$ cat src/rtl/sr_bank_arbiter.sv
// Round-robin arbiter serialising N requesters' set/reset masks onto one shared
// bank of W set/reset flip-flops, with read-back verification after every command.
//
// state | meaning
// IDLE  | waiting for a request; picks the next requester round-robin from ptr
// APPLY | drives the conflict-free S/R lines to the bank for one cycle
// CHECK | compares the bank read-back with the applied command, registers ERR
// DONE  | pulses ACK/ERR to the granted requester, advances ptr
module sr_bank_arbiter #(
    parameter int N = 4,
    parameter int W = 8
) (
    input  logic             CLK,
    input  logic             RST_N,
    input  logic [N-1:0]     REQ,
    input  logic [N*W-1:0]   S_MASK,
    input  logic [N*W-1:0]   R_MASK,
    input  logic [W-1:0]     Q_IN,
    output logic [W-1:0]     S_BUS,
    output logic [W-1:0]     R_BUS,
    output logic [N-1:0]     GNT,
    output logic [N-1:0]     ACK,
    output logic             ERR,
    output logic             BUSY
);
    localparam int PW = (N > 1) ? $clog2(N) : 1;

    typedef enum logic [1:0] {IDLE, APPLY, CHECK, DONE} state_t;

    state_t          state;
    logic [PW-1:0]   ptr;
    logic [PW-1:0]   gnt_idx;
    logic [W-1:0]    smask;
    logic [W-1:0]    rmask;

    logic            pick_vld;
    logic [PW-1:0]   pick_idx;
    logic [PW-1:0]   cand;
    logic [W-1:0]    pick_s;
    logic [W-1:0]    pick_r;
    logic            mismatch;
    logic            conflict;
    logic [PW-1:0]   next_ptr;

    // Scan from the highest offset down so the lowest offset from ptr wins.
    always_comb begin
        pick_vld = 1'b0;
        pick_idx = '0;
        cand     = '0;
        for (int i = N - 1; i >= 0; i--) begin
            cand = PW'((int'(ptr) + i) % N);
            if (REQ[cand]) begin
                pick_vld = 1'b1;
                pick_idx = cand;
            end
        end
    end

    assign pick_s   = S_MASK[int'(pick_idx)*W +: W];
    assign pick_r   = R_MASK[int'(pick_idx)*W +: W];
    assign next_ptr = PW'((int'(gnt_idx) + 1) % N);

    // Conflicting bits were never driven, so only the driven bits are read back.
    assign mismatch = |((smask & ~rmask) & ~Q_IN) | |((rmask & ~smask) & Q_IN);
    assign conflict = |(smask & rmask);

    always_ff @(posedge CLK) begin
        if (!RST_N) begin
            state   <= IDLE;
            ptr     <= '0;
            gnt_idx <= '0;
            smask   <= '0;
            rmask   <= '0;
            S_BUS   <= '0;
            R_BUS   <= '0;
            GNT     <= '0;
            ACK     <= '0;
            ERR     <= 1'b0;
            BUSY    <= 1'b0;
        end else begin
            case (state)
                IDLE: begin
                    if (pick_vld) begin
                        smask         <= pick_s;
                        rmask         <= pick_r;
                        gnt_idx       <= pick_idx;
                        GNT           <= '0;
                        GNT[pick_idx] <= 1'b1;
                        S_BUS         <= pick_s & ~pick_r;
                        R_BUS         <= pick_r & ~pick_s;
                        BUSY          <= 1'b1;
                        state         <= APPLY;
                    end
                end
                APPLY: begin
                    S_BUS <= '0;
                    R_BUS <= '0;
                    state <= CHECK;
                end
                CHECK: begin
                    ACK   <= GNT;
                    ERR   <= mismatch | conflict;
                    state <= DONE;
                end
                DONE: begin
                    ACK   <= '0;
                    ERR   <= 1'b0;
                    GNT   <= '0;
                    BUSY  <= 1'b0;
                    ptr   <= next_ptr;
                    state <= IDLE;
                end
                default: state <= IDLE;
            endcase
        end
    end
endmodule

$ cat config.mk
export PLATFORM = ihp-sg13g2
export DESIGN_NAME = sr_bank_arbiter
export DESIGN_NICKNAME = d
export VERILOG_FILES = /design/src/rtl/sr_bank_arbiter.sv
export SDC_FILE = /design/constraint.sdc
export NUM_CORES = 1
export LEC_CHECK = 0
export ABC_AREA = 1
export BUFFER_PORTS_ARGS = -buffer_cell sg13g2_buf_1
export CAP_MARGIN = 25
export CORE_MARGIN = 25
export CORE_UTILIZATION = 59
export CTS_BUF_LIST = sg13g2_buf_8
export DETAILED_ROUTE_END_ITERATION = 12
export PLACE_DENSITY = 0.9
export REMOVE_ABC_BUFFERS = 1
export SYNTH_ARGS = -nofsm -noshare
export SYNTH_HDL_FRONTEND = slang
export SYNTH_SLANG_ARGS = --single-unit
$ cat constraint.sdc
create_clock -name CLK -period 2.1 [get_ports CLK]
set_input_delay 0.42 -clock CLK [delete_from_list [all_inputs] [get_ports CLK]]
set_output_delay 0.42 -clock CLK [all_outputs]
set_load 0.01 [all_outputs]
[Word-level counts from Yosys, hierarchy flattened]
Cells that the tools add are included.
Storage, ports and cells
  flip-flop bits (word level): 48
  bits in latches: 0
  memory bits (writable): 0
  ROM bits: 0
  output and inout bits: 26
  logic and storage cells: 82
  memories: 0
Cells by class
  $add $sub $neg: 4
  $mul: 0
  divide/modulo/power cells: 0
  magnitude comparators: 6
  equality and inequality tests: 4
  shift-type cells: 2
  mux-type cells: 30
  bitwise gates (word level): 14
  reductions and logical operators: 11
Operator list (number)
  $shiftx 32x6->8: 2
  $and 8x8->8: 7
  $not 8->8: 5
  $pmux 8 s2: 2
  $reduce_or 8->1: 3
  $mux 8: 2
  $pmux 4 s2: 2
  $lt 2x3->1 const B: 5
  $mux 1: 10
  $mux 2: 5
  $bmux 1 s2: 4
  $pmux 2 s4: 1
  $reduce_and 2->1: 3
  $reduce_bool 2->1: 3
  $add 2x1->2 const B: 2
  $add 2x2->2 const B: 2
  $eq 2x2->1 const B: 2
  $mux 4: 1
  $pmux 1 s2: 2
  $demux 1 s2: 1
  $eq 2x1->1 const B: 1
  $ge 2x1->1 const B: 1
  $logic_not 2->1: 1
  $ne 2x2->1 const B: 1
  2 further kinds: 3

[Longest topological paths before layout]
Gate-level depths: netlist of run 1.
  depth after elaboration: 13
  gate-level depth with buffers: 16
  mapped depth without buffers: 14

[Worst setup path before layout of run 1]
OpenSTA, ideal clock, no wires.
  path type: input to register
  start point: in REQ[0]
  end point: reg S_BUS[5]
  library setup time: 0.125 ns
  arrival: 1.410 ns
  data required time: 1.975 ns
  path slack: 0.566 ns
  cell stages on the path: 16
  path buffers: 2
  cells stage by stage: inv_1 nand2_1 nand2_2 nand2b_1 nand2_1 nand2_1 nand3_1 nand2_2 buf_8 nor2_2 buf_8 nand2_1 nand2_1 or2_1 nand2_1 a21oi_1
Between the ends
  cells in the longest elaborated chain, start to end: 11
  elaborated cells on any way between the ends: 24
  those cells by class: 1 x eq/ne; 2 x shift; 18 x mux; 2 x bitwise; 1 x reduce/logical
Ends and longest elaborated chain
  start, declared: RTL line 15  | input logic [N-1:0] REQ,
  $bmux 1 s2: RTL line 52  | if (REQ[cand]) begin
  $mux 1 (implied by the code): RTL line 52
  $mux 2 (4 in a row): RTL line 52
  $shiftx 32x6->8: RTL line 60  | assign pick_r = R_MASK[int'(pick_idx)*W +: W];
  $not 8->8: RTL line 89  | S_BUS <= pick_s & ~pick_r;
  $and 8x8->8: RTL line 89
  $mux 8: RTL line 83  | if (pick_vld) begin
  $pmux 8 s2: RTL line 81  | case (state)
  end signal, assigned: RTL line 89
  end, declared: RTL line 19  | output logic [W-1:0] S_BUS,
Parallel ways exist; a longest one is shown, timed or not. The select of a mux whose other input is x is not followed.
A chain may end at the register's enable or synchronous reset.

[Worst setup path in the final report of run 1]
  start point: reg ptr[0]
  end point: reg S_BUS[0]
Between the ends
  cells in the longest elaborated chain, start to end: 12
  elaborated cells on any way between the ends: 27
  those cells by class: 3 x add/sub; 1 x eq/ne; 2 x shift; 18 x mux; 2 x bitwise; 1 x reduce/logical
Ends and longest elaborated chain
  start, declared: RTL line 31  | logic [PW-1:0] ptr;
  start signal, assigned: RTL line 110  | ptr <= next_ptr;
  $add 2x2->2: RTL line 51  | cand = PW'((int'(ptr) + i) % N);
  $bmux 1 s2: RTL line 52
  $mux 1 (implied by the code): RTL line 52
  $mux 2 (4 in a row): RTL line 52
  $shiftx 32x6->8: RTL line 60
  $not 8->8: RTL line 89
  $and 8x8->8: RTL line 89
  $mux 8: RTL line 83
  $pmux 8 s2: RTL line 81
Parallel ways exist; a longest one is shown, timed or not. The select of a mux whose other input is x is not followed.

==> results of run 1 <==
state kept, by name (all words and copies together) (netlist names):
name,flops
gnt_idx,2
GNT,4
ptr,2
R_BUS,8
BUSY,1
S_BUS,8
rmask,8
state,2
ACK,4
smask,8
ERR,1
power by group through the flow:
| stage | Sequential (mW) | Clock (mW) | Combinational [mW] |
|---|---|---|---|
| 4_1_cts | 1.40 | 0.537 | 0.520 |
| 5_1_grt | 1.41 | 0.572 | 0.591 |
| 3_5_place_dp | 1.41 | 0 | 0.518 |
| 2_1_floorplan | 1.41 | 0 | 0.315 |
| 6_report | 1.40 | 0.530 | 0.525 |
| 3_3_place_gp | 1.41 | 0 | 0.497 |
per-stage QoR:
step	setup TNS, ns	utilization
after floorplan	-0.115	-
after global placement	0	0.735
after detailed placement	0	0.735
after CTS	0	0.758
after global routing	0	0.758
final	0	0.758
per-layer routing:
layer	global-route usage	vias up	routed length [µm]
Metal5	0	-	28
Metal2	0.234	1491	7280
Metal3	0.137	129	6230
Metal4	0.00254	2	878
Metal1	-	1772	-
cells by family (layout without fill, tap and decap cells):
group	count (synthesis)	count (layout)
xor gates and xnor gates	3	3
and+or+nand+nor	272	272
other	1	48
DFF	48	48
AOI/OAI and AO/OA	63	63
buffers and inverters	51	174
tightest hold or removal path, stage by stage, from the launching register on:
cell and delay, ns:
dfrbpq_1 0.17, nand2_1 0.04, a21oi_1 0.05
final timing paths:
| kind | from | slack (ns) | end |
|---|---|---|---|
| worst min register to register | R_BUS[1] | 0.30 | R_BUS[1] |
| worst max register to register | ptr[0] | 0.29 | S_BUS[0] |
| worst min-delay path | R_BUS[1] | 0.30 | R_BUS[1] |
| worst max-delay path | ptr[0] | 0.29 | S_BUS[0] |
cell type report:
cell class	count	area (µm²)
fillers	458	2210
multi-input cells	338	2880
flip-flops and latches	48	2350
tie cells	48	348
repair buffers	139	1020
clock buffers	9	212
inverters	26	142
cell usage in the layout, fill, tap and decap left out, types with 5 or more instances in the layout:
cell type  count
a22oi_1        7
or2_1          8
tiehi         48
nand2_1      118
nand2_2        5
o21ai_1       24
nor2_1        36
nor2b_1       18
a21oi_1       32
nor3_1        12
inv_1         26
nor2_2         6
buf_1        135
nand3_1       48
dfrbpq_1      47
nand2b_1       5
nand4_1       12
buf_8          9
timing repair:
action | CTS | global route
setup endpoints to repair | 0 | 3
hold buffers | 0 | 0
resized for setup | 0 | 1
endpoints found under the hold margin | 0 | 0
==> summary.txt, run 1 <==
Run status
  • Run status: completed

Global routing
  • Initial antenna violation count: 0
  • Grt ovf: 0
  • Global-route wire length before repair: between 20,000 and 25,000 µm
  • Total Routing Usage GR: 0.0905
  • Vias in the first global route: 3,346
  • Largest net degree at the start of global routing: 9

Placement
  • RD Place Congestion: 0.565
  • Placed cell count: 599
  • PortBufs: 103
  • Post-placement cell area: between 6000 and 7000 µm²
  • Estimated wirelength of the detail-placed design: approximately 12,000 µm
  • Place WS: roughly 0.13 ns

Power and ir drop
  • Clock group share of total power: 0.216
  • P_int: 1.87 mW
  • Power share of the combinational group: 0.214
  • Switching Fraction: 0.239
  • Overall power after layout: 2.46 mW
  • Cell Pwr Density: 354 nW/µm²
  • Leak Pwr: 164 nW
  • Max rail drop VDD: 5.07 mV
  • Part of the power in registers: 0.571
  • Reported net switching power: 0.587 mW

STA
  • Timing-limited maximum frequency: about 0.55 GHz
  • Final worst clock skew: 0.00245 ns
  • Worst rel slew slack: 0.857
  • Transition time of the tightest slew-check pin: 0.358 ns
  • Finish-stage setup viols: 0
  • Max-slew violation count: 0
  • Fraction of the cycle the final worst path needs: 0.863
  • Minimum clock period after layout: 1.81 ns
  • Worst-case setup margin in the final layout: 0.288 ns
  • Final count of hold timing violations: 0
  • Number of max-fanout violations in the final report: 0
  • Setup repair after global routing missed its margin: no
  • Final-layout worst hold slack: around 0.30 ns

Worst hold path
  • Min-Delay Path Class: reg2reg
  • Cell depth of the worst hold path: 2

Die
  • # rows: 25
  • Total I/O pin count: 104
  • Core box area: around 9000 µm²
  • Starting density of the core: 0.615
  • Tapcells: 0
  • Chip Height: 148 µm
  • Chip Width: 148 µm
  • Area of the die: 21,800 µm²

Clocking
  • Cell at the root of the clock tree: buf_8
  • Clock tree from TritonCTS: done
  • Sink count of the clock tree: 48
  • Postcts setup bufs: 0
  • Clk Latency, worst-skew pair: 0.17 ns
  • CTS Buffer Depth: 2
  • H-tree depth: 3
  • CTS Buf Count: 9
  • Clock transition time at the flip-flop clock pins of the worst setup and hold paths: 0.03 ns

Worst setup path
  • Data required time of the worst path: 2.15 ns
  • Crit path launch type: register
  • Number of buffer and inverter instances along the worst setup path: 5
  • Count of cells along the worst register-to-register path: 15
  • Standard cell with the maximum stage delay on the critical path: dfrbpq_2
  • Family with the most delay on the worst path: simple AND/OR/NAND/NOR gates
  • Number of stages on the worst setup path: 15
  • Worst stage delay on the critical path: roughly 0.23 ns
  • Peak fanout along the critical path: 8
  • Kind of capture point of the worst setup path: register
  • Arrival time worst endpoint: around 1.9 ns
  • Most used cell, CP: nand2_1
  • Critical-path cell list: inv_1, nand2_1, nand2_1, nand2_2, nand3_1, nand2_1, inv_1, buf_1, buf_1, nand4_1, nand2_1, inv_1, nand2_1, nand3_1, a21oi_1
  • Category of the critical setup timing path: reg2reg

Logic synthesis
  • Total standard cell area after synthesis: 5640 µm²
  • Top cells by area, synth: dfrbpq_1, nand2_1, nand3_1
  • Commonest register cell after synthesis: dfrbpq_1
  • Dominant combinational cell family by area after synthesis: simple AND/OR/NAND/NOR gates
  • Top cells by count, synth: nand2_1, dfrbpq_1, nand3_1, nor2_1, a21oi_1
  • Library cell occupying the most area in the post-synthesis netlist: dfrbpq_1
  • Multiplexer area fraction after synthesis: 0
  • Post-synthesis xor/xnor area fraction: 0.00773
  • Compound-Gate Fraction of Synth Area: 0.104
  • Post-synthesis instance total: 438
  • Post-synthesis simple-gate area fraction: 0.399
  • Share of synthesized area occupied by flip-flops and latches: 0.417
  • Count of distinct cell types in the synthesized netlist: 25
  • Area share of the leading cell type in the synthesized netlist: 0.417
  • Yosys warning total: 1
  • Most common cell in the synthesized netlist: nand2_1
  • Number of storage elements in the synthesis netlist: 48
  • Post-synthesis area per instance: between 10 and 15 µm²

Route
  • Antenna violation net count after detailed routing: 0
  • Drc violations: 0
  • Number of vias in the routed layout: 3,394
  • Number of detailed-route iterations in the first pass: 4
  • Avg WL per Cell: 23.7 µm
  • Overall routed net length: ~14,000 µm
  • First-iteration detailed-routing DRC count: 303
  • Drt via density: 5.58

Finish
  • Proportion of layout cells with a drive suffix above 1: 0.0428
  • Net count of the finished layout: 688
  • Fin cells: 608
  • Area Growth Syn to Fin: 23.3%
  • Design area: 6950 µm²
  • Diodes inserted: 0

Flow run
  • Number of maximum-capacitance violations: 0
No activity file was read; power rests on OpenSTA's default activity.
==> run 2: changes to the inputs <==
--- a/config.mk
+++ b/config.mk
@@ -5,11 +5,10 @@
 export SDC_FILE = /design/constraint.sdc
 export NUM_CORES = 1
 export LEC_CHECK = 0
-export ABC_AREA = 1
 export BUFFER_PORTS_ARGS = -buffer_cell sg13g2_buf_1
 export CAP_MARGIN = 25
 export CORE_MARGIN = 25
-export CORE_UTILIZATION = 59
+export CORE_UTILIZATION = 61
 export CTS_BUF_LIST = sg13g2_buf_8
 export DETAILED_ROUTE_END_ITERATION = 12
 export PLACE_DENSITY = 0.9
==> summary.txt, run 2 <==
Run status
  • Run status: completed

Logic synthesis
  • Post-synthesis area per instance: 14.7 µm²
  • Commonest register cell after synthesis: dfrbpq_1
  • Most common cell in the synthesized netlist: inv_1
  • Post-synthesis simple-gate area fraction: 0.205
  • Top cells by count, synth: inv_1, o21ai_1, dfrbpq_1, a21oi_1, nand3b_1
  • Compound-Gate Fraction of Synth Area: 0.178
  • Multiplexer area fraction after synthesis: 0.115
  • Count of distinct cell types in the synthesized netlist: 29
  • Total standard cell area after synthesis: 6590 µm²
  • Area share of the leading cell type in the synthesized netlist: 0.357
  • Share of synthesized area occupied by flip-flops and latches: 0.357
  • Number of storage elements in the synthesis netlist: 48
  • Dominant combinational cell family by area after synthesis: simple AND/OR/NAND/NOR gates
  • Yosys warning total: 1
  • Post-synthesis instance total: 448
  • Post-synthesis xor/xnor area fraction: 0.00441
  • Library cell occupying the most area in the post-synthesis netlist: dfrbpq_1
  • Top cells by area, synth: dfrbpq_1, mux4_1, o21ai_1

Placement
  • Estimated wirelength of the detail-placed design: around 13,000 µm
  • PortBufs: 103
  • Place WS: around 0.29 ns
  • Placed cell count: 613
  • RD Place Congestion: 0.517

Clocking
  • CTS Buf Count: 9
  • CTS Buffer Depth: 2
  • Clk Latency, worst-skew pair: 0.17 ns
  • H-tree depth: 3
  • Clock transition time at the flip-flop clock pins of the worst setup and hold paths: 0.03 ns
  • Sink count of the clock tree: 48
  • Clock tree from TritonCTS: done
  • Count of instances resized after the clock tree is built: 0
  • Cell at the root of the clock tree: buf_8
  • Cts-stage hold buffer count: 0
  • Postcts setup bufs: 0

Worst setup path
  • Arrival time worst endpoint: 1.70 ns
  • Critical R2R Launch: ptr[1]
  • Setup slack of the worst register-to-register path: between 0.5 and 0.6 ns
  • Peak fanout along the critical path: 7
  • Kind of capture point of the worst setup path: register
  • Count of cells along the worst register-to-register path: 9
  • Startpoint of the most critical setup path: REQ[0]
  • Crit path launch type: input pin
  • Data required time of the worst path: approximately 2.2 ns
  • Category of the critical setup timing path: in2reg
  • Endpoint of the worst register-to-register path: S_BUS[3]

Global routing
  • Largest net degree at the start of global routing: 9
  • Vias in the first global route: about 3,600
  • Grt ovf: 0
  • Initial antenna violation count: 0
  • Total Routing Usage GR: 0.0898
  • Global-route wire length before repair: 24,000 µm

STA
  • Setup repair after global routing missed its margin: no
  • Final count of hold timing violations: 0
  • Worst-case setup margin in the final layout: 0.442 ns
  • Final-layout worst hold slack: 0.293 ns
  • Finish-stage setup viols: 0
  • Fraction of the cycle the final worst path needs: 0.789
  • Final worst clock skew: between 0.003 and 0.004 ns
  • Timing-limited maximum frequency: approximately 0.60 GHz
  • Transition time of the tightest slew-check pin: about 0.30 ns
  • Worst rel slew slack: 0.882
  • Max-slew violation count: 0
  • Minimum clock period after layout: 1.66 ns
  • Number of max-fanout violations in the final report: 0

Worst hold path
  • Min-Delay Path Class: reg2reg
  • Hold path startpoint: S_BUS[7]
  • Worst Hold Path EP: S_BUS[7]
  • Cell depth of the worst hold path: 2

Route
  • Overall routed net length: 15,300 µm
  • Number of vias in the routed layout: 3,655
  • Detailed-routing wirelength on Metal2: between 8000 and 9000 µm
  • Antenna violation net count after detailed routing: 0
  • Wire length on Metal4: 964 µm
  • First-iteration detailed-routing DRC count: 394
  • Drc violations: 0
  • Drt via density: about 5.9
  • Avg WL per Cell: 24.6 µm
  • Metal3 routed WL: 5870 µm
  • Number of detailed-route iterations in the first pass: 4

Power and ir drop
  • Power share of the combinational group: 0.206
  • Overall power after layout: 2.38 mW
  • P_int: roughly 1.9 mW
  • Leak Pwr: 208 nW
  • Max rail drop VDD: ~3 mV
  • Reported net switching power: 0.509 mW
  • Clock group share of total power: 0.222
  • Part of the power in registers: 0.572
  • Cell Pwr Density: 306 nW/µm²
  • Switching Fraction: 0.214

Die
  • Starting density of the core: 0.626
  • Tapcells: 0
  • Core box area: 10,500 µm²
  • Chip Height: 154 µm
  • Total I/O pin count: 104
  • Area of the die: 23,700 µm²
  • # rows: 27
  • Chip Width: 154 µm

Finish
  • Post-layout util: 0.737
  • Footprint of the flip-flops and latches: 2350 µm²
  • Net count of the finished layout: roughly 700
  • Diodes inserted: 0
  • Proportion of layout cells with a drive suffix above 1: 0.0305
  • Most frequent cells in the layout: buf_1, inv_1, o21ai_1, dfrbpq_1, tiehi
  • Fin cells: 622
  • Most common cell after layout, fill and taps aside: buf_1
  • Area Growth Syn to Fin: 17.8%
  • Area taken by multi-input logic gates: 3310 µm²
  • FILL cells: 519

Flow run
  • Number of maximum-capacitance violations: 0
run 2: cell types whose count changed after synthesis, moves of 10 or more:
cell	delta
inv_1	+43
nand3b_1	+30
nor2b_1	-13
nand3_1	-41
nor2_1	-10
o21ai_1	+27
mux4_1	+16
and2_1	+17
a21oi_1	+15
a221oi_1	+17
nand4_1	-11
nand2_1	-93
run 2: final cells by class:
class                   count  share of cell area
inverters                  69              0.0484
flip-flops and latches     48               0.303
clock buffers               9              0.0273
repair buffers            159               0.151
multi-input cells         289               0.426
tie cells                  48              0.0449
run 2: metrics by stage:
stage	instance area (µm²)	setup TNS [ns]
global route	7770	0
finish	7770	0
CTS	7770	0
floorplan	6380	-47.87
global placement	7550	0
detailed placement	7550	0
run 2: routing by layer:
metal,up-vias,global-route usage,part of all wire
Metal5,-,0,0.0016
Metal4,5,0.00346,0.063
Metal3,164,0.119,0.38
Metal2,1595,0.254,0.55
Metal1,1891,-,-
run 2: cells by family after synthesis:
logic type             after synthesis
AND/OR/NAND/NOR                    145
AO/OA/AOI/OAI                      118
buffers and inverters              110
flip-flops                          48
multiplexers                        24
XOR/XNOR                             2
other                                1
run 2: power by group through the flow:
stage / logic [mW] / clock network, mW / registers [mW]
final: 0.489 / 0.528 / 1.36
after global routing: 0.542 / 0.578 / 1.37
after CTS: 0.485 / 0.540 / 1.36
after detailed placement: 0.483 / 0 / 1.37
after global placement: 0.466 / 0 / 1.37
after floorplan: 0.320 / 0 / 1.37
run 2: worst max-delay path by stage:
stage                    end  slack, ns  cells past startpoint
detailed placement  S_BUS[3]       0.29                     10
floorplan           R_BUS[0]      -1.82                      6
finish              S_BUS[3]       0.44                     10
global placement    S_BUS[3]       0.35                     10
CTS                 S_BUS[3]       0.46                     10
global route        S_BUS[3]       0.31                     10
run 2: worst max-delay path, cell delays in order:
cell and delay (ns):
buf_1 0.11, nand2_1 0.07, a221oi_1 0.18, buf_2 0.17, buf_1 0.15, buf_1 0.16
o21ai_1 0.08, a221oi_1 0.18, o21ai_1 0.10, a21oi_1 0.08
